Note: the PDK is modified. The flow below ran on ASAP7 with modified .lib files, in which the cells' delays, pin capacitances and power were randomly rescaled. The results are therefore not those of the original ASAP7. The other PDK files (.lef, .gds, wire RC) are unchanged.

### src/rtl/wb_result_select_if.sv
// Writeback-select stage interface: instruction result inputs, data-memory return and
// register-file write port. The stage drives in_ready and the writeback/err signals.
interface wb_result_select_if #(
    parameter int XLEN = 32,
    parameter int NSRC = 4,
    parameter int SELW = 2
);
    logic                 in_valid;
    logic                 in_ready;
    logic [NSRC*XLEN-1:0] src_bus;
    logic [SELW-1:0]      sel;
    logic [4:0]           rd_in;
    logic [2:0]           funct3;
    logic [1:0]           addr_lo;
    logic [XLEN-1:0]      mem_rdata;
    logic                 mem_valid;
    logic                 wb_en;
    logic [4:0]           wb_rd;
    logic [XLEN-1:0]      wb_data;
    logic                 err;

    modport master (
        output in_valid, src_bus, sel, rd_in, funct3, addr_lo, mem_rdata, mem_valid,
        input  in_ready, wb_en, wb_rd, wb_data, err
    );

    modport slave (
        input  in_valid, src_bus, sel, rd_in, funct3, addr_lo, mem_rdata, mem_valid,
        output in_ready, wb_en, wb_rd, wb_data, err
    );
endinterface

### src/rtl/wb_result_select.sv
// Writeback-select stage: picks one of NSRC results (or formatted load data), registers it
// onto the register-file write port, and stalls in WAIT_MEM until a load's data returns.
//
//   state    | meaning
//   IDLE     | ready; accepts one instruction per cycle
//   WAIT_MEM | load accepted without data; waiting for mem_valid or timeout
module wb_result_select #(
    parameter int XLEN    = 32,
    parameter int NSRC    = 4,
    parameter int SELW    = 2,
    parameter int MEM_IDX = 1,
    parameter int TIMEOUT = 16
) (
    input logic               clk,
    input logic               reset,
    wb_result_select_if.slave bus
);
    typedef enum logic {IDLE, WAIT_MEM} state_t;

    localparam int CW = (TIMEOUT > 1) ? $clog2(TIMEOUT) : 1;
    localparam logic [CW-1:0] CNT_LAST = CW'((TIMEOUT > 0) ? TIMEOUT - 1 : 0);

    state_t          state_q;
    logic [CW-1:0]   cnt_q;
    logic [4:0]      ld_rd_q;
    logic [2:0]      ld_f3_q;
    logic [1:0]      ld_lo_q;
    logic            wb_en_q;
    logic [4:0]      wb_rd_q;
    logic [XLEN-1:0] wb_data_q;
    logic            err_q;

    logic            accept;
    logic            sel_is_mem;
    logic            sel_legal;
    logic [XLEN-1:0] src_word;
    logic [2:0]      ld_f3;
    logic [1:0]      ld_lo;
    logic [XLEN-1:0] load_word;

    function automatic logic [XLEN-1:0] fmt_load(input logic [XLEN-1:0] raw,
                                                 input logic [2:0] f3,
                                                 input logic [1:0] lo);
        logic [7:0]  b;
        logic [15:0] h;
        logic [31:0] w;
        b = raw[{lo, 3'b000} +: 8];
        h = raw[{lo[1], 4'b0000} +: 16];
        w = raw[31:0];
        case (f3)
            3'b000:  fmt_load = XLEN'(signed'(b));
            3'b001:  fmt_load = XLEN'(signed'(h));
            3'b010:  fmt_load = XLEN'(signed'(w));
            3'b100:  fmt_load = XLEN'(b);
            3'b101:  fmt_load = XLEN'(h);
            3'b110:  fmt_load = XLEN'(w);
            default: fmt_load = raw;
        endcase
    endfunction

    assign bus.in_ready = (state_q == IDLE) && !reset;
    assign accept       = bus.in_valid && bus.in_ready;
    assign sel_is_mem   = int'(bus.sel) == MEM_IDX;
    assign sel_legal    = int'(bus.sel) < NSRC;

    // In WAIT_MEM the captured load attributes apply; the live inputs belong to the next instruction.
    assign ld_f3     = (state_q == WAIT_MEM) ? ld_f3_q : bus.funct3;
    assign ld_lo     = (state_q == WAIT_MEM) ? ld_lo_q : bus.addr_lo;
    assign load_word = fmt_load(bus.mem_rdata, ld_f3, ld_lo);

    always_comb begin
        src_word = '0;
        for (int i = 0; i < NSRC; i++) begin
            if (int'(bus.sel) == i) src_word = bus.src_bus[i*XLEN +: XLEN];
        end
    end

    always_ff @(posedge clk or posedge reset) begin
        if (reset) begin
            state_q   <= IDLE;
            cnt_q     <= '0;
            ld_rd_q   <= '0;
            ld_f3_q   <= '0;
            ld_lo_q   <= '0;
            wb_en_q   <= 1'b0;
            wb_rd_q   <= '0;
            wb_data_q <= '0;
            err_q     <= 1'b0;
        end else begin
            wb_en_q <= 1'b0;
            err_q   <= 1'b0;
            case (state_q)
                IDLE: begin
                    if (accept) begin
                        if (sel_is_mem) begin
                            if (bus.mem_valid) begin
                                wb_data_q <= load_word;
                                wb_rd_q   <= bus.rd_in;
                                wb_en_q   <= bus.rd_in != 5'd0;
                            end else begin
                                ld_rd_q <= bus.rd_in;
                                ld_f3_q <= bus.funct3;
                                ld_lo_q <= bus.addr_lo;
                                cnt_q   <= '0;
                                state_q <= WAIT_MEM;
                            end
                        end else if (sel_legal) begin
                            wb_data_q <= src_word;
                            wb_rd_q   <= bus.rd_in;
                            wb_en_q   <= bus.rd_in != 5'd0;
                        end else begin
                            wb_data_q <= '0;
                            err_q     <= 1'b1;
                        end
                    end
                end
                WAIT_MEM: begin
                    if (bus.mem_valid) begin
                        wb_data_q <= load_word;
                        wb_rd_q   <= ld_rd_q;
                        wb_en_q   <= ld_rd_q != 5'd0;
                        state_q   <= IDLE;
                    end else if (TIMEOUT > 0 && cnt_q == CNT_LAST) begin
                        err_q   <= 1'b1;
                        state_q <= IDLE;
                    end else begin
                        cnt_q <= cnt_q + 1'b1;
                    end
                end
                default: state_q <= IDLE;
            endcase
        end
    end

    assign bus.wb_en   = wb_en_q;
    assign bus.wb_rd   = wb_rd_q;
    assign bus.wb_data = wb_data_q;
    assign bus.err     = err_q;
endmodule

### src/flat_wrapper.sv
// flat-port wrapper written by rule: the top's interface ports become plain ports
module wb_result_select_flat 
#(
    parameter int XLEN    = 32,
    parameter int NSRC    = 4,
    parameter int SELW    = 2,
    parameter int MEM_IDX = 1,
    parameter int TIMEOUT = 16
)
  (clk, reset, bus_in_valid, bus_src_bus, bus_sel, bus_rd_in, bus_funct3, bus_addr_lo, bus_mem_rdata, bus_mem_valid, bus_in_ready, bus_wb_en, bus_wb_rd, bus_wb_data, bus_err);
  wb_result_select_if #(.XLEN(XLEN), .NSRC(NSRC), .SELW(SELW)) bus_i ();
  input logic clk;
  input logic reset;
  input wire logic [$bits(bus_i.in_valid)-1:0] bus_in_valid;
  input wire logic [$bits(bus_i.src_bus)-1:0] bus_src_bus;
  input wire logic [$bits(bus_i.sel)-1:0] bus_sel;
  input wire logic [$bits(bus_i.rd_in)-1:0] bus_rd_in;
  input wire logic [$bits(bus_i.funct3)-1:0] bus_funct3;
  input wire logic [$bits(bus_i.addr_lo)-1:0] bus_addr_lo;
  input wire logic [$bits(bus_i.mem_rdata)-1:0] bus_mem_rdata;
  input wire logic [$bits(bus_i.mem_valid)-1:0] bus_mem_valid;
  output wire logic [$bits(bus_i.in_ready)-1:0] bus_in_ready;
  output wire logic [$bits(bus_i.wb_en)-1:0] bus_wb_en;
  output wire logic [$bits(bus_i.wb_rd)-1:0] bus_wb_rd;
  output wire logic [$bits(bus_i.wb_data)-1:0] bus_wb_data;
  output wire logic [$bits(bus_i.err)-1:0] bus_err;
  assign bus_i.in_valid = bus_in_valid;
  assign bus_i.src_bus = bus_src_bus;
  assign bus_i.sel = bus_sel;
  assign bus_i.rd_in = bus_rd_in;
  assign bus_i.funct3 = bus_funct3;
  assign bus_i.addr_lo = bus_addr_lo;
  assign bus_i.mem_rdata = bus_mem_rdata;
  assign bus_i.mem_valid = bus_mem_valid;
  assign bus_in_ready = bus_i.in_ready;
  assign bus_wb_en = bus_i.wb_en;
  assign bus_wb_rd = bus_i.wb_rd;
  assign bus_wb_data = bus_i.wb_data;
  assign bus_err = bus_i.err;
  wb_result_select #(.XLEN(XLEN), .NSRC(NSRC), .SELW(SELW), .MEM_IDX(MEM_IDX), .TIMEOUT(TIMEOUT)) u_core (.clk(clk), .reset(reset), .bus(bus_i));
endmodule
### config.mk
export PLATFORM = asap7
export DESIGN_NAME = wb_result_select_flat
export DESIGN_NICKNAME = d
export VERILOG_FILES = /design/src/rtl/wb_result_select_if.sv /design/src/rtl/wb_result_select.sv /design/src/flat_wrapper.sv
export SDC_FILE = /design/constraint.sdc
export NUM_CORES = 1
export LEC_CHECK = 0
export BC_NLDM_LIB_FILES = /design/modified/asap7sc7p5t_AO_RVT_FF_nldm_211120.lib /design/modified/asap7sc7p5t_INVBUF_RVT_FF_nldm_220122.lib /design/modified/asap7sc7p5t_OA_RVT_FF_nldm_211120.lib /design/modified/asap7sc7p5t_SIMPLE_RVT_FF_nldm_211120.lib /design/modified/asap7sc7p5t_SEQ_RVT_FF_nldm_220123.lib
export BUFFER_PORTS_ARGS = -buffer_cell BUFx3_ASAP7_75t_R
export CORE_MARGIN = 1.2
export CORE_UTILIZATION = 42
export CORNER = BC
export CTS_CLUSTER_DIAMETER = 10
export DETAILED_ROUTE_END_ITERATION = 8
export PLACE_DENSITY = 0.74
export SLEW_MARGIN = 20
export SYNTH_ARGS = -nofsm -noshare
export SYNTH_HDL_FRONTEND = slang
export SYNTH_SLANG_ARGS = --single-unit
### constraint.sdc
# times in ps, capacitances in fF
create_clock -name clk -period 484 [get_ports clk]
set_input_delay 145.2 -clock clk [delete_from_list [all_inputs] [get_ports clk]]
set_output_delay 145.2 -clock clk [all_outputs]
set_load 1 [all_outputs]
### asap7_excerpts/config.mk
# Some lines of asap7/config.mk
# A value set with ?= is a default, which the design's own settings replace.
export DONT_USE_CELLS          = *x1p*_ASAP7* *xp*_ASAP7*
export DONT_USE_CELLS          += SDF* ICG*
export PLACE_DENSITY ?= 0.60
export MIN_ROUTING_LAYER       ?= M2
export MIN_CLK_ROUTING_LAYER   ?= M4
export MAX_ROUTING_LAYER       ?= M7
### asap7_excerpts/tech.lef
# Some lines of asap7/lef/asap7_tech_1x_201209.lef
LAYER M2
  TYPE ROUTING ;
  DIRECTION HORIZONTAL ;
  WIDTH 0.018 ;
  PITCH 0.045 0.036 ;
END M2
LAYER M3
  TYPE ROUTING ;
  DIRECTION VERTICAL ;
  PITCH 0.036 ;
  WIDTH 0.018 ;
END M3
LAYER M4
  TYPE ROUTING ;
  DIRECTION HORIZONTAL ;
  PITCH 0.048 ;
  WIDTH 0.024 ;
END M4
LAYER M5
  TYPE ROUTING ;
  DIRECTION VERTICAL ;
  PITCH 0.048 ;
  WIDTH 0.024 ;
END M5
LAYER M6
  TYPE ROUTING ;
  DIRECTION HORIZONTAL ;
  PITCH 0.064 ;
  WIDTH 0.032 ;
END M6
LAYER M7
  TYPE ROUTING ;
  DIRECTION VERTICAL ;
  PITCH 0.064 ;
  WIDTH 0.032 ;
  TYPE ROUTING ;
  DIRECTION VERTICAL ;
END M7
# Some lines of asap7/lef/asap7sc7p5t_28_R_1x_220121a.lef
SITE asap7sc7p5t
  CLASS CORE ;
  SIZE 0.054 BY 0.270 ;
END asap7sc7p5t
### asap7_excerpts/setRC.tcl
# Some lines of asap7/setRC.tcl
# kohm/um and fF/um, for estimates until the routed wires are extracted.
set_layer_rc -layer M2 -resistance 4.62311E-02 -capacitance 1.84542E-01
set_layer_rc -layer M3 -resistance 3.63251E-02 -capacitance 1.53955E-01
set_layer_rc -layer M4 -resistance 2.03083E-02 -capacitance 1.89434E-01
set_layer_rc -layer M5 -resistance 1.93005E-02 -capacitance 1.71593E-01
set_layer_rc -layer M6 -resistance 1.18619E-02 -capacitance 1.76146E-01
set_layer_rc -layer M7 -resistance 1.25311E-02 -capacitance 1.47030E-01
set_wire_rc -signal -resistance 3.23151E-02 -capacitance 1.73323E-01
set_wire_rc -clock -resistance 5.13971E-02 -capacitance 1.44549E-01
### asap7_excerpts/modified/cells.lib
/* modified .lib (not the original values) */
/* Excerpt of the modified library that the flow read. It holds, for a selection of cell families,
   the type with the most instances after synthesis (run 1). Some cells of the worst setup path
   after layout (run 1) are included. Delay tables are given for some arcs of that path, cut to the
   rows and columns near its slews and loads. Further tables are examples, with their first few
   index points only. Units and nominal conditions, the same in each file, are given once. Other
   cells, attributes and tables are omitted. */
/* /design/modified/asap7sc7p5t_AO_RVT_FF_nldm_211120.lib (modified) */
library (asap7sc7p5t_AO_RVT_FF_nldm_211120) {
  delay_model : table_lookup;
  capacitive_load_unit (1,ff);
  leakage_power_unit : "1pW";
  time_unit : "1ps";
  voltage_unit : "1V";
  input_threshold_pct_fall : 50;
  input_threshold_pct_rise : 50;
  nom_voltage : 0.77;
  output_threshold_pct_fall : 50;
  output_threshold_pct_rise : 50;
  slew_lower_threshold_pct_fall : 10;
  slew_lower_threshold_pct_rise : 10;
  slew_upper_threshold_pct_fall : 90;
  slew_upper_threshold_pct_rise : 90;
  lu_table_template (delay_template_7x7_x1) {
    variable_1 : input_net_transition;
    variable_2 : total_output_net_capacitance;
  }
  power_lut_template (power_template_7x7_x1) {
    variable_1 : input_transition_time;
    variable_2 : total_output_net_capacitance;
  }
  cell (AO21x1_ASAP7_75t_R) {
    area : 0.08748;
    leakage_power () {
      value : 102.519;
    }
    pin (Y) {
      direction : output;
      function : "(A1 * A2) + (B)";
      max_capacitance : 46.08;
      timing () {
        related_pin : "A1";
        timing_sense : positive_unate;
        timing_type : combinational;
        cell_rise (delay_template_7x7_x1) {
          index_1 ("5, 10, 20");
          index_2 ("0.72, 1.44");
          values ( \
            "11.6902, 13.8468", \
            "12.5226, 14.6827", \
            "13.9008, 16.1004" \
          );
        }
      }
      internal_power () {
        related_pin : "B";
        when : "(!A1 * !A2)";
        rise_power (power_template_7x7_x1) {
          index_1 ("5, 10, 20");
          index_2 ("0.72, 1.44");
          values ( \
            "0.154458, 0.161725", \
            "0.147042, 0.153021", \
            "0.142699, 0.148119" \
          );
        }
      }
    }
    pin (A1) {
      direction : input;
      capacitance : 0.558007;
    }
    pin (A2) {
      direction : input;
      capacitance : 0.570756;
    }
    pin (B) {
      direction : input;
      capacitance : 0.571017;
    }
  }
}
/* /design/modified/asap7sc7p5t_INVBUF_RVT_FF_nldm_220122.lib (modified) */
library (asap7sc7p5t_INVBUF_RVT_FF_nldm_211120) {
  lu_table_template (delay_template_7x7_x1) {
    variable_1 : input_net_transition;
    variable_2 : total_output_net_capacitance;
  }
  cell (BUFx2_ASAP7_75t_R) {
    area : 0.0729;
    leakage_power () {
      value : 82.6297;
    }
    pin (Y) {
      direction : output;
      function : "A";
      max_capacitance : 92.16;
    }
    pin (A) {
      direction : input;
      capacitance : 0.54819;
    }
  }
  cell (BUFx3_ASAP7_75t_R) {
    area : 0.08748;
    pin (Y) {
      direction : output;
      function : "A";
      max_capacitance : 92.16;
      timing () {
        related_pin : "A";
        timing_sense : positive_unate;
        timing_type : combinational;
        cell_rise (delay_template_7x7_x1) {
          index_1 ("5, 10, 20");
          index_2 ("1.44, 2.88");
          values ( \
            "14.4989, 16.5884", \
            "16.4098, 18.472", \
            "19.7819, 21.8688" \
          );
        }
        cell_fall (delay_template_7x7_x1) {
          index_1 ("5, 10, 20");
          index_2 ("1.44, 2.88");
          values ( \
            "15.2191, 17.2321", \
            "17.2365, 19.251", \
            "21.0919, 23.1016" \
          );
        }
      }
    }
    pin (A) {
      direction : input;
      capacitance : 0.658837;
    }
  }
  cell (INVx1_ASAP7_75t_R) {
    area : 0.04374;
    leakage_power () {
      value : 21.2005;
    }
    pin (Y) {
      direction : output;
      function : "!A";
      max_capacitance : 46.08;
    }
    pin (A) {
      direction : input;
      capacitance : 0.587996;
    }
  }
  cell (INVx2_ASAP7_75t_R) {
    area : 0.05832;
    pin (Y) {
      direction : output;
      function : "!A";
      max_capacitance : 92.16;
      timing () {
        related_pin : "A";
        timing_sense : negative_unate;
        timing_type : combinational;
        cell_rise (delay_template_7x7_x1) {
          index_1 ("5, 10");
          index_2 ("11.52, 23.04");
          values ( \
            "25.7759, 47.2071", \
            "28.1491, 49.5224" \
          );
        }
      }
    }
    pin (A) {
      direction : input;
      capacitance : 1.13559;
    }
  }
}
/* /design/modified/asap7sc7p5t_OA_RVT_FF_nldm_211120.lib (modified) */
library (asap7sc7p5t_OA_RVT_FF_nldm_211120) {
  lu_table_template (delay_template_7x7_x1) {
    variable_1 : input_net_transition;
    variable_2 : total_output_net_capacitance;
  }
  power_lut_template (power_template_7x7_x1) {
    variable_1 : input_transition_time;
    variable_2 : total_output_net_capacitance;
  }
  cell (OAI22x1_ASAP7_75t_R) {
    area : 0.1458;
    leakage_power () {
      value : 145.294;
    }
    pin (Y) {
      direction : output;
      function : "(!A1 * !A2) + (!B1 * !B2)";
      max_capacitance : 46.08;
      timing () {
        related_pin : "A1";
        timing_sense : negative_unate;
        timing_type : combinational;
        cell_rise (delay_template_7x7_x1) {
          index_1 ("5, 10");
          index_2 ("0.72, 1.44, 2.88");
          values ( \
            "10.5289, 13.3422, 18.7673", \
            "12.0837, 14.8888, 20.3804" \
          );
        }
      }
      internal_power () {
        related_pin : "B2";
        when : "(!A1 * A2 * !B1)";
        rise_power (power_template_7x7_x1) {
          index_1 ("5, 10");
          index_2 ("0.72, 1.44");
          values ( \
            "0.756138, 0.758145", \
            "0.743181, 0.7438" \
          );
        }
      }
    }
    pin (A1) {
      direction : input;
      capacitance : 1.16171;
    }
    pin (A2) {
      direction : input;
      capacitance : 1.29513;
    }
    pin (B1) {
      direction : input;
      capacitance : 1.07126;
    }
    pin (B2) {
      direction : input;
      capacitance : 1.21178;
    }
  }
}
/* /design/modified/asap7sc7p5t_SIMPLE_RVT_FF_nldm_211120.lib (modified) */
library (asap7sc7p5t_SIMPLE_RVT_FF_nldm_250407) {
  lu_table_template (delay_template_7x7) {
    variable_1 : input_net_transition;
    variable_2 : total_output_net_capacitance;
  }
  cell (AND2x2_ASAP7_75t_R) {
    area : 0.08748;
    cell_leakage_power : 61.231;
    leakage_power () {
      value : 61.231;
    }
    pin (Y) {
      direction : output;
      function : "(A * B)";
      max_capacitance : 92.16;
      timing () {
        related_pin : "B";
        timing_sense : positive_unate;
        timing_type : combinational;
        cell_rise (delay_template_7x7) {
          index_1 ("40, 80");
          index_2 ("1.44, 2.88");
          values ( \
            "27.75, 30.9371", \
            "33.4838, 36.7293" \
          );
        }
      }
    }
    pin (A) {
      direction : input;
      capacitance : 0.571182;
    }
    pin (B) {
      direction : input;
      capacitance : 0.582781;
    }
  }
  cell (NAND2x1_ASAP7_75t_R) {
    area : 0.08748;
    cell_leakage_power : 83.246;
    leakage_power () {
      value : 83.246;
    }
    pin (Y) {
      direction : output;
      function : "(!A) + (!B)";
      max_capacitance : 46.08;
      timing () {
        related_pin : "A";
        timing_sense : negative_unate;
        timing_type : combinational;
        cell_rise (delay_template_7x7) {
          index_1 ("5, 10");
          index_2 ("0.72, 1.44");
          values ( \
            "8.60798, 10.8305", \
            "10.4273, 12.6631" \
          );
        }
      }
    }
    pin (A) {
      direction : input;
      capacitance : 1.08977;
    }
    pin (B) {
      direction : input;
      capacitance : 1.09136;
    }
  }
  cell (NOR2x1_ASAP7_75t_R) {
    area : 0.08748;
    cell_leakage_power : 48.1665;
    leakage_power () {
      value : 48.1665;
    }
    pin (Y) {
      direction : output;
      function : "(!A * !B)";
      max_capacitance : 46.08;
      timing () {
        related_pin : "A";
        timing_sense : negative_unate;
        timing_type : combinational;
        cell_rise (delay_template_7x7) {
          index_1 ("5, 10");
          index_2 ("0.72, 1.44, 2.88");
          values ( \
            "9.6102, 12.2858, 17.519", \
            "11.3364, 14.0974, 19.3568" \
          );
        }
      }
    }
    pin (A) {
      direction : input;
      capacitance : 0.806186;
    }
    pin (B) {
      direction : input;
      capacitance : 0.817101;
    }
  }
  cell (OR2x2_ASAP7_75t_R) {
    area : 0.08748;
    cell_leakage_power : 74.7593;
    leakage_power () {
      value : 74.7593;
    }
    pin (Y) {
      direction : output;
      function : "(A) + (B)";
      max_capacitance : 92.16;
      timing () {
        related_pin : "A";
        timing_sense : positive_unate;
        timing_type : combinational;
        cell_rise (delay_template_7x7) {
          index_1 ("5, 10, 20");
          index_2 ("1.44, 2.88, 5.76");
          values ( \
            "19.7115, 22.9618, 28.6917", \
            "21.8653, 25.1072, 30.8477", \
            "25.9245, 29.1663, 34.8916" \
          );
        }
      }
    }
    pin (A) {
      direction : input;
      capacitance : 0.465036;
    }
    pin (B) {
      direction : input;
      capacitance : 0.463354;
    }
  }
  cell (TIEHIx1_ASAP7_75t_R) {
    area : 0.04374;
    cell_leakage_power : 0.553501;
    leakage_power () {
      value : 0.553501;
    }
    pin (H) {
      direction : output;
      function : "1";
    }
  }
}
/* /design/modified/asap7sc7p5t_SEQ_RVT_FF_nldm_220123.lib (modified) */
library (asap7sc7p5t_SEQ_RVT_FF_nldm_220123) {
  lu_table_template (delay_template_7x7) {
    variable_1 : input_net_transition;
    variable_2 : total_output_net_capacitance;
  }
  power_lut_template (passive_power_template_7x1) {
    variable_1 : input_transition_time;
  }
  cell (DFFASRHQNx1_ASAP7_75t_R) {
    area : 0.37908;
    leakage_power () {
      value : 238.339;
    }
    pin (QN) {
      direction : output;
      function : "IQN";
      max_capacitance : 46.08;
      timing () {
        related_pin : "CLK";
        timing_sense : non_unate;
        timing_type : rising_edge;
        cell_rise (delay_template_7x7) {
          index_1 ("5, 10, 20");
          index_2 ("0.72, 1.44, 2.88");
          values ( \
            "33.9884, 37.2377, 42.601", \
            "35.3823, 38.6409, 44.0067", \
            "37.8735, 41.1325, 46.4978" \
          );
        }
      }
    }
    pin (CLK) {
      direction : input;
      capacitance : 0.362269;
      internal_power () {
        when : "(!D * !RESETN * !SETN * !QN)";
        rise_power (passive_power_template_7x1) {
          index_1 ("5, 10");
          values ( \
            "0.377985, 0.372516" \
          );
        }
      }
    }
    pin (D) {
      direction : input;
      capacitance : 0.448869;
    }
    pin (RESETN) {
      direction : input;
      capacitance : 0.578094;
    }
    pin (SETN) {
      direction : input;
      capacitance : 0.838411;
    }
    ff (IQN,IQNN) {
      clear : "!SETN";
      clocked_on : "CLK";
      next_state : "!D";
      preset : "!RESETN";
    }
  }
}
(results with the modified .lib)
Word level (Yosys, flattened, before mapping)
Index checks and enable logic that the tools add are counted.
{ "op_classes": {"addsub": 1, "eq_ne": 14, "n_shift": 2, "n_mux": 35, "n_bitwise": 2, "n_reduce_logical": 10} }
{ "ops": {"columns": ["cell", "count"], "rows": [
  ["$mux 32", 6],
  ["$pmux 32 s4", 1],
  ["$pmux 32 s2", 1],
  ["$shiftx 32x6->16", 1],
  ["$shiftx 32x6->8", 1],
  ["$mux 4", 5],
  ["$mux 5", 4],
  ["$mux 1", 11],
  ["$pmux 5 s2", 1],
  ["$reduce_bool 5->1", 2],
  ["$ne 2x2->1 const B", 4],
  ["$pmux 4 s2", 1],
  ["$eq 3x3->1 const B", 2],
  ["$pmux 1 s2", 3],
  ["$reduce_and 5->1", 1],
  ["$add 4x1->4 const B", 1],
  ["$eq 2x2->1 const B", 2],
  ["$eq 4x4->1 const B", 1],
  ["$ne 2x1->1 const B", 2],
  ["$reduce_and 4->1", 1],
  ["$eq 3x1->1 const B", 1],
  ["$logic_not 3->1", 1],
  ["$mux 3", 1],
  ["$ne 3x3->1 const B", 1],
  ["other kinds (7)", 9]
]} }
{ "word_totals": {"reg_bits": 54, "output_inout_bits": 40, "elab_cells": 73} }

Depth between registers and ports, before layout
Gate-level depths: netlist (run 1).
{ "logic_depth": {"ltp_word": 7, "mapped_depth": 10, "mapped_depth_nobuf": 7} }

Worst setup path before layout (run 1)
No wires, ideal clock.
{ "synth_timing": {"path_kind": "input to register", "from": "input port reset", "to": "register u_core.cnt_q[2]", "setup_ps": 13.7, "arrival_ps": 476.8, "required_time_ps": 470.3, "setup_slack_ps": -6.4, "path_stages": 8, "n_path_buf": 1, "cell_sequence": "INVx1 AOI21x1 OR4x1 INVx1 AO21x1 BUFx2 AND3x1 OA21x2"} }
{ "synth_between": {"elab_chain_len": 5} }
{ "synth_rtl": {"columns": ["element", "line", "text"], "rows": [
  ["start, declared", "flat_wrapper.sv:13", "input logic reset;"],
  ["$logic_not 1->1", "wb_result_select.sv:61", "assign bus.in_ready = (state_q == IDLE) && !reset;"],
  ["$logic_and 1x1->1", "wb_result_select.sv:61", null],
  ["$logic_and 1x1->1", "wb_result_select.sv:62", "assign accept = bus.in_valid && bus.in_ready;"],
  ["$ne 2x1->1 (no source line)", null, null],
  ["$reduce_and 5->1 (no source line)", null, null],
  ["end signal, assigned", "wb_result_select.sv:127", "cnt_q <= cnt_q + 1'b1;"],
  ["end, declared", "wb_result_select.sv:24", "logic [CW-1:0] cnt_q;"]
]} }
Every way passes these cells.
A chain may end at the register's enable or synchronous reset.

Worst setup path in the final report (run 1)
{ "layout_timing": {"from": "input port reset", "to": "output port bus_in_ready"} }
{ "layout_between": {"elab_chain_len": 2} }
{ "layout_rtl": {"columns": ["element", "line", "text"], "rows": [
  ["$logic_not 1->1", "wb_result_select.sv:61", null],
  ["$logic_and 1x1->1", "wb_result_select.sv:61", null],
  ["end, declared", "flat_wrapper.sv:22", "output wire logic [$bits(bus_i.in_ready)-1:0] bus_in_ready;"]
]} }
Every way passes these cells.

Use of the excerpt's cells after synthesis (run 1)
{ "synth_cells_by_type": {"columns": ["lib_cell", "count", "area_um2"], "rows": [
  ["DFFASRHQNx1", 54, 20.470],
  ["AO21x1", 54, 4.724],
  ["INVx1", 53, 2.318],
  ["NAND2x1", 39, 3.412],
  ["OAI22x1", 37, 5.395],
  ["AND2x2", 37, 3.237],
  ["BUFx2", 35, 2.552],
  ["NOR2x1", 10, 0.875],
  ["OR2x2", 8, 0.700],
  ["BUFx3", 1, 0.087],
  ["TIEHIx1", 1, 0.044],
  ["types not in the excerpt (22)", 173, 20.456],
  ["all cells", 502, 64.269]
]} }

Cell delays on the worst setup path of the routed design (run 1)
With extracted wires. A load is pins plus wire; the timer also models wire resistance, so a delay can differ from the table's value at that load.
{ "layout_path_start": {"path_kind": "input to output", "port_arrival_ps": 145.2} }
{ "layout_path_arcs": {"columns": ["lib_cell", "arc", "edges", "wire_delay_in_ps", "input_transition_ps", "output_load_fF", "arc_delay_ps"], "rows": [
  ["BUFx3", "A to Y", "fall to fall", 0.1, 0.2, 1.20, 12.9],
  ["INVx2", "A to Y", "fall to rise", 0.1, 6.7, 12.85, 26.9],
  ["AND2x2", "B to Y", "rise to rise", 1.9, 60.6, 0.98, 29.7],
  ["BUFx3", "A to Y", "rise to rise", 0.1, 10.5, 1.40, 16.5]
]} }
{ "layout_capture": {"arrival_ps": 233.5, "required_time_ps": 338.8, "setup_slack_ps": 105.3} }

(results with the modified .lib)
==> metrics, run 1 <==
crit path launch type primary input; Worst Setup End Kind primary output; drt via density 7.49; # hold bufs at CTS 0; P_sw 201 uW; vias 6,023; status finished clean; max_cap viols 0; Clock Latency Late Sink 54 ps; htree depth 2; number of synthesis warnings 1; Detailed Route Iter0 Violations 175; CTS root buf BUFx4; clk buf depth 2; die height 14.8 um; first-pass GRT wire length 2860 um; Setup Fix Bufs, Post-CTS 0; initial core utilization 43.0%; final routed DRC violation total 0; area grow syn2layout 29.6%; Worst Max-Slew Pin Slew 166 ps; Final Hold Viols 0; Setup TNS 0 ps; site row count 45; routed wire length on M4 295 um; skew final 3.77 ps; WL final 1900 um; cell type with the highest aggregate area in the netlist DFFASRHQNx1; clk sinks 54; Clock transition at path regs 24 ps; cell mode on critical path BUFx3; WP data arrival 234 ps; Core ar. 150 um^2; post-synthesis sequential area ratio 31.9%; Yosys cell types 33; Remaining Overflow, GRT 0; WP buf/inv 3; die area 218 um^2; IO buf count 183; Synth area leaders DFFASRHQNx1, OAI22x1, AO21x1; Clock Power Share 11.3%; post-CTS sizing 0; fin nets 889; GPL Wtd Cong 0.591; static leakage 45.7 nW; number of synthesized register bits 54; unrepaired setup endpoints after global routing false; M3 Wirelength 884 um; Setup Crit Path Kind in -> out; asr flop ratio synth 100%; Power per Cell Area 7520 nW/um^2; min-delay worst type reg -> reg; maximum VDD drop 1.68 mV; WL/cell 2.37 um; die width 14.8 um; Post-Syn Area 64.3 um^2; FF/Latch Area 20.5 um^2; WP data required 339 ps; worst hold slack 34.7 ps; Final HPWL DP 1520 um; period utilization 78.3%; fraction of layout cells with a size suffix above 1 40.6%; fin crit period 379 ps; antenna fix cells 0; vias in the first global route 5,544; CTS tree built; sequential share of power 42.9%; crit-path max FO 15; Max Freq 2640 MHz; Final ANT Viol Nets 0; CTS Buf Count 5; Gate Count Post-Synth 502; I/O pin count 216; Synth Area per Inst 0.128 um^2; GRT Util Overall 10.3%; fillcell total 805; Cell Int Power 426 uW; largest net degree at the start of global routing 34; M2 WL 628 um; Synth top area share 31.9%; Max Slew Vio Count 0; combinational share of power 45.8%; footprint of the multi-input gates 37.8 um^2; # setup viols final 0; drt pass-1 iters 5; CP max-delay cell AND2x2; CP max stage delay 30 ps; Synth Flop Type DFFASRHQNx1; Slew HR 48.3%; crit path cell chain BUFx3 -> INVx2 -> AND2x2 -> BUFx3; Crit path max-delay family buffers and inverters; top cells by count, synth AO21x1, DFFASRHQNx1, INVx1; Switching Fraction 32.0%
## final timing paths
kind                                             start                                 end  slack (ps)  cells past startpoint
max                                              reset                        bus_in_ready         105                      4
min                        u_core.cnt_q[3]$_DFFE_PP0P_         u_core.cnt_q[3]$_DFFE_PP0P_          35                      1
max reg2reg                   u_core.state_q$_DFF_PP0_  u_core.bus.wb_data[17]$_DFFE_PP0P_         117                      7
min reg2reg                u_core.cnt_q[3]$_DFFE_PP0P_         u_core.cnt_q[3]$_DFFE_PP0P_          35                      1
max in group asynchronous                        reset  u_core.bus.wb_data[11]$_DFFE_PP0P_         315                      3
min in group asynchronous                        reset       u_core.ld_f3_q[1]$_DFFE_PP0P_         106                      2
## area by class of cell
cell class                      count  area share (%)
Inverter                           54            2.89
Sequential cell                    54            24.6
Clock buffer                        6           0.700
Clock inverter                      2           0.210
Multi-Input combinational cell    351            45.3
Timing Repair Buffer              193            20.3
Tie cell                           54            2.83
Tap cell                           90            3.15
## cell usage in the layout, fill, tap and decap left out, types with 6 or more instances in the layout
cell type	n
BUFx3	192
AO21x1	54
DFFASRHQNx1	54
TIEHIx1	54
INVx1	52
NAND2x1	39
AND2x2	37
OAI22x1	37
AOI21x1	32
OA21x2	22
AO32x1	22
AND3x1	20
OA211x2	16
AO221x1	12
NOR2x1	10
OR2x2	8
OAI21x1	8
OR3x1	7
AOI22x1	6
AOI221x1	6
## per-layer routing
metal	track usage, %	share of wire, %
M7	0	0
M6	0	0
M5	2.90	4.9
M4	3.25	16
M3	20.9	46
M2	23.1	33
## cell families (layout without fill, tap and decap cells)
logic type | Yosys count | in the layout | share of synthesized area [%]
simple gates | 134 | 134 | 18.9
flops | 54 | 54 | 31.9
other cells | 1 | 54 | 0.0681
compound gates | 217 | 217 | 39.9
buf+inv | 96 | 255 | 9.32
## power by group through the flow
stage | registers (mW) | logic (mW) | clock network (mW)
detailed placement | 0.274 | 0.286 | 0
finish | 0.269 | 0.287 | 0.0709
floorplan | 0.270 | 0.196 | 0
global placement | 0.273 | 0.284 | 0
CTS | 0.269 | 0.287 | 0.0715
global route | 0.272 | 0.300 | 0.0761
## metrics by stage
step           setup slack, ps  utilization (%)  cells  total power, mW  area [um^2]
2_1_floorplan             70.5                -    555            0.466         66.6
3_3_place_gp              69.6             55.2    796            0.557         82.6
3_5_place_dp              68.2             55.2    796            0.560         82.6
4_1_cts                    105             55.7    804            0.627         83.3
5_1_grt                    100             55.7    804            0.648         83.3
6_report                   105             55.7    804            0.627         83.3
## flip-flops by register name, summed over array words and instances, names as in the netlist
| register | count |
|---|---|
| u_core.bus.wb_data | 32 |
| u_core.bus.err | 1 |
| u_core.bus.wb_rd | 5 |
| u_core.ld_rd_q | 5 |
| u_core.bus.wb_en | 1 |
| u_core.ld_lo_q | 2 |
| u_core.state_q | 1 |
| u_core.ld_f3_q | 3 |
| u_core.cnt_q | 4 |
No activity file was read; power rests on OpenSTA's default activity.
==> run 2, diff against run 1 <==
- PLACE_DENSITY: 0.74 -> 0.72
- clock period: 484 -> 385 ps (I/O delays scaled with it)
(results with the modified .lib)
==> run 2 against run 1 <==
Net effect: utilization increased by 0.45 points; worst hold slack gained 0.91 ps; clock skew shrank 0.49 ps; combinational power rose by 26%; die area stayed put; setup slack got worse by 59 ps; wire length rose by 1.3%; sequential power up 26%; clock power rose by 52%.
==> metrics, run 2 (same netlist as run 1, synthesis figures left out) <==
status finished clean; Final Hold Viols 0 (unchanged); crit path launch type flip-flop; crit path cell chain INVx3 -> OR2x2 -> NAND2x2 -> OA211x2 -> OR4x1 -> AND3x1 -> BUFx3 -> AOI21x1; post-CTS sizing 0 (unchanged); htree depth 2 (unchanged); area grow syn2layout 30.7%; worst hold slack 35.6 ps (+0.915 ps); fin crit period 338 ps; Hold Startpoint u_core.cnt_q[3]$_DFFE_PP0P_; site row count 45 (unchanged); Worst Setup End Kind flip-flop; Remaining Overflow, GRT 0 (unchanged); Reg2Reg Launch Point u_core.state_q$_DFF_PP0_; max_cap viols 0 (unchanged); max reg flops 32 (unchanged); WL/cell 2.38 um (+0.51%); Setup Crit Path Kind reg -> reg; Core ar. 150 um^2 (unchanged); most common cell after layout, fill and taps aside BUFx3; clk buf depth 2 (unchanged); antenna fix cells 0 (unchanged); min-delay worst type reg -> reg; non-filler cells, final 810 (+0.75%); first-pass GRT wire length 2850 um (-0.24%); CP max-delay cell OR2x2; Cell Area, Placed 83.0 um^2 (+0.57%); die area 218 um^2 (unchanged); Max Freq 2950 MHz; WP data required 429 ps (+90 ps); Setup Fix Bufs, Post-CTS 0 (unchanged); Setup TNS 0 ps (unchanged); skew final 3.28 ps (-0.490 ps); vias 5,962 (-1.0%); fin nets 895 (+0.67%); vias in the first global route 5,518 (-0.47%); Slew HR 56.6% (+8.3 points); commonest cells after routing, fill and taps aside BUFx3, AO21x1, DFFASRHQNx1, TIEHIx1, INVx1; # setup viols final 0 (unchanged); Final Cell Area 84.0 um^2 (+0.80%); Hold Path Cell Cnt 1 (unchanged); flop2flop setup slack 47 ps (-70 ps); crit-path max FO 29 (+14); maximum VDD drop 2.05 mV (+22%); WP data arrival 382 ps (+149 ps); Max Slew Vio Count 0 (unchanged); drt pass-1 iters 4 (-1); fraction of layout cells with a size suffix above 1 41.1% (+0.49 points); Final ANT Viol Nets 0 (unchanged); reg-to-reg endpoint u_core.bus.wb_data[21]$_DFFE_PP0P_; IO buf count 183 (unchanged); drt via density 7.36 (-1.7%); CTS Buf Count 5 (unchanged); r2r worst-path depth 8 (+1); Clock Latency Late Sink 54 ps (about the same); die height 14.8 um (unchanged); period utilization 87.9%; initial core utilization 43.0% (unchanged); final routed DRC violation total 0 (unchanged); static leakage 46.3 nW (+1.3%); Detailed Route Iter0 Violations 129 (-26%); CTS root buf BUFx4; largest net degree at the start of global routing 33 (-2.9%); # hold bufs at CTS 0 (unchanged); Final HPWL DP 1540 um (+1.3%); Power per Cell Area 9620 nW/um^2 (+28%); I/O pin count 216 (unchanged); clk sinks 54 (unchanged); Inst Count DP 802 (+0.75%); WL final 1930 um (+1.3%); die width 14.8 um (unchanged); unrepaired setup endpoints after global routing false; GPL Wtd Cong 0.608 (+2.9%); hold endpoint u_core.cnt_q[3]$_DFFE_PP0P_; CP max stage delay 52 ps (+22 ps); final core occ 56.2% (+0.45 points); Worst Max-Slew Pin Slew 139 ps (-26.6 ps); CTS tree built; Clock transition at path regs 24 ps (about the same); GRT Util Overall 10.3% (+0.026 points)
==> run 2: cell types whose count changed in the layout (fill, tap and decap cells not counted), sizes merged <==
cell	change
BUF	+7
INV	-1
==> run 2: layer usage <==
layer	wire [um]	GRT usage, %	vias up
M7	0	0	-
M6	0	0	0
M5	95	3.20	0
M4	243	2.76	103
M3	921	21.1	463
M2	666	23.2	3202
M1	-	-	2194
==> run 2: where the power goes <==
part           total, mW  switching [mW]  internal (mW)
Clock              0.108          0.0595         0.0489
Sequential         0.339          0.0414          0.297
Combinational      0.361           0.155          0.207
Total              0.808           0.255          0.553
==> run 2: worst max-delay path by stage <==
stage / from / endpoint / slack (ps) / depth (start not counted)
3_5_place_dp: bus_addr_lo[1] / u_core.bus.wb_data[21]$_DFFE_PP0P_ / 25 / 8
3_3_place_gp: bus_addr_lo[1] / u_core.bus.wb_data[21]$_DFFE_PP0P_ / 29 / 8
5_1_grt: u_core.state_q$_DFF_PP0_ / u_core.bus.wb_data[21]$_DFFE_PP0P_ / 36 / 8
6_report: u_core.state_q$_DFF_PP0_ / u_core.bus.wb_data[21]$_DFFE_PP0P_ / 47 / 8
4_1_cts: u_core.state_q$_DFF_PP0_ / u_core.bus.wb_data[21]$_DFFE_PP0P_ / 50 / 8
2_1_floorplan: reset / u_core.cnt_q[2]$_DFFE_PP0P_ / 1 / 8
==> run 2: critical path: cells and delay by family, from the launching register on <==
kind	cells	cell delay, ps
AND/OR/NAND/NOR	4	135
buffers and inverters	2	75
flip-flops	1	46
AO/OA/AOI/OAI	2	61
==> run 2: metrics by stage <==
step	power (mW)	setup WS, ps
after global placement	0.701	28.6
after detailed placement	0.706	25.4
after floorplan	0.586	1.23
final	0.808	46.5
after global routing	0.832	35.9
after CTS	0.809	50.5
==> run 2: cell type report <==
class | count | area, um^2
Timing Repair Buffer | 199 | 17.4
Fill cell | 860 | 65.6
Inverter | 54 | 2.41
Tie cell | 54 | 2.36
Clock inverter | 1 | 0.102
Sequential cell | 54 | 20.5
Tap cell | 90 | 2.62
Multi-Input combinational cell | 351 | 37.8
Clock buffer | 7 | 0.860
==> run 3, diff against run 2 <==
- CORE_UTILIZATION: 42 -> 41
- PLACE_DENSITY: 0.72 -> 0.68
(results with the modified .lib)
==> run 3 against run 2 <==
Net effect: utilization is 0.59 points lower; die area is 2.0% higher; flip-flop and latch count stayed put; worst hold slack worse by 0.83 ps; register-to-register slack better by 12 ps; combinational power hardly changed; non-clock buffer count is 3 higher; critical endpoint is now u_core.bus.wb_data[28]$_DFFE_PP0P_; largest cell class unchanged; largest power group unchanged.
==> metrics, run 3 (same netlist as run 1, synthesis figures left out) <==
status finished clean; r2r worst-path depth 8 (unchanged); skew final 3.89 ps (+0.611 ps); first-pass GRT wire length 2940 um (+3.1%); Final HPWL DP 1570 um (+2.3%); GPL Wtd Cong 0.596 (-2.0%); crit path launch type flip-flop; CTS root buf BUFx4; # setup viols final 0 (unchanged); area grow syn2layout 31.0%; Worst Max-Slew Pin Slew 147 ps (+7.85 ps); post-CTS sizing 0 (unchanged); WP data arrival 370 ps (-12 ps); unrepaired setup endpoints after global routing false; Clock transition at path regs 25 ps (about the same); max_cap viols 0 (unchanged); clk buf depth 2 (unchanged); htree depth 2 (unchanged); Core ar. 152 um^2 (+1.3%); Slew HR 54.1% (-2.5 points); initial core utilization 42.4% (-0.56 points); pre-CTS setup slack 30.2 ps (+4.75 ps); Remaining Overflow, GRT 0 (unchanged); Setup Crit Path Kind reg -> reg; antenna fix cells 0 (unchanged); WL final 1950 um (+0.99%); static leakage 46.5 nW (+0.42%); Setup WS post-layout 58.4 ps (+11.8 ps); drt pass-1 iters 4 (unchanged); I/O pin count 216 (unchanged); WP data required 429 ps (about the same); final routed DRC violation total 0 (unchanged); IO buf count 183 (unchanged); fillcell total 860 (unchanged); die height 14.9 um (+1.0%); max reg flops 32 (unchanged); fin nets 898 (+0.34%); Hold Path Cell Cnt 1 (unchanged); most common cell after layout, fill and taps aside BUFx3; Detailed Route Iter0 Violations 153 (+19%); Setup TNS 0 ps (unchanged); Power per Cell Area 9390 nW/um^2 (-2.4%); # hold bufs at CTS 0 (unchanged); fraction of layout cells with a size suffix above 1 41.4% (+0.24 points); Max Freq 3060 MHz (+3.6%); die width 14.9 um (+1.0%); Final ANT Viol Nets 0 (unchanged); commonest cells after routing, fill and taps aside BUFx3, AO21x1, DFFASRHQNx1, TIEHIx1, INVx1; CTS Buf Count 5 (unchanged); CTS tree built; maximum VDD drop 2.53 mV (+24%); min-delay worst type reg -> reg; largest net degree at the start of global routing 33 (unchanged); period utilization 84.8% (-3.1 points); site row count 45 (unchanged); vias 6,057 (+1.6%); clk sinks 54 (unchanged); fin crit period 327 ps (-11.8 ps); Worst Setup End Kind flip-flop; die area 223 um^2 (+2.0%); WL/cell 2.39 um (+0.61%); Final Hold Viols 0 (unchanged); Setup Fix Bufs, Post-CTS 0 (unchanged); crit-path max FO 26 (-10%); Clock Latency Late Sink 55 ps (about the same); Max Slew Vio Count 0 (unchanged); drt via density 7.45 (+1.2%); GRT Util Overall 10.3% (-0.071 points); vias in the first global route 5,469 (-0.89%)
run 3: layout make-up:
class	instances	area (um^2)	share of cell area, %
clock buffer	6	0.583	0.693
clock inverter	2	0.146	0.173
inverter	54	2.41	2.86
multi-input combinational	351	37.8	44.8
sequential	54	20.5	24.3
tap	90	2.62	3.12
tie	54	2.36	2.81
timing repair buffer	202	17.8	21.2
run 3: critical path, stage by stage, from the launching register on:
cell	delay, ps
DFFASRHQNx1	64
INVx3	21
BUFx3	43
AO21x1	30
OA211x2	48
OR4x1	40
AND3x1	20
BUFx3	30
AOI21x1	11
run 3: per-stage QoR:
stage | hold slack (ps) | instance area, um^2 | total power, mW | utilization, % | cells
2_1_floorplan | 33.1 | 66.6 | 0.586 | - | 555
4_1_cts | 34.9 | 84.2 | 0.793 | 55.6 | 813
3_3_place_gp | 34.4 | 83.5 | 0.703 | 55.1 | 805
5_1_grt | 35.8 | 84.2 | 0.815 | 55.6 | 813
6_report | 34.8 | 84.2 | 0.791 | 55.6 | 813
3_5_place_dp | 34.6 | 83.5 | 0.707 | 55.1 | 805
run 3: worst paths after layout:
| path | from | slack [ps] | endpoint |
|---|---|---|---|
| max reg2reg | u_core.state_q$_DFF_PP0_ | 58 | u_core.bus.wb_data[28]$_DFFE_PP0P_ |
| min | u_core.cnt_q[3]$_DFFE_PP0P_ | 35 | u_core.cnt_q[3]$_DFFE_PP0P_ |
| min reg2reg | u_core.cnt_q[3]$_DFFE_PP0P_ | 35 | u_core.cnt_q[3]$_DFFE_PP0P_ |
| max | u_core.state_q$_DFF_PP0_ | 58 | u_core.bus.wb_data[28]$_DFFE_PP0P_ |
| min in group asynchronous | reset | 68 | u_core.bus.wb_rd[0]$_DFFE_PP0P_ |
| max in group asynchronous | reset | 260 | u_core.bus.wb_data[18]$_DFFE_PP0P_ |
run 3: power by group:
group	internal, mW	switching [mW]	total [mW]
clock	0.0311	0.0578	0.0889
sequential	0.297	0.0417	0.339
combinational	0.209	0.154	0.363
run 3: per-layer routing:
metal / vias to the layer above / GRT usage, % / routed length (um)
M5: 0 / 3.10 / 85
M3: 476 / 19.6 / 889
M4: 83 / 3.48 / 228
M2: 3298 / 24.0 / 743
M7: - / 0 / 0
M1: 2200 / - / -
M6: 0 / 0 / 0
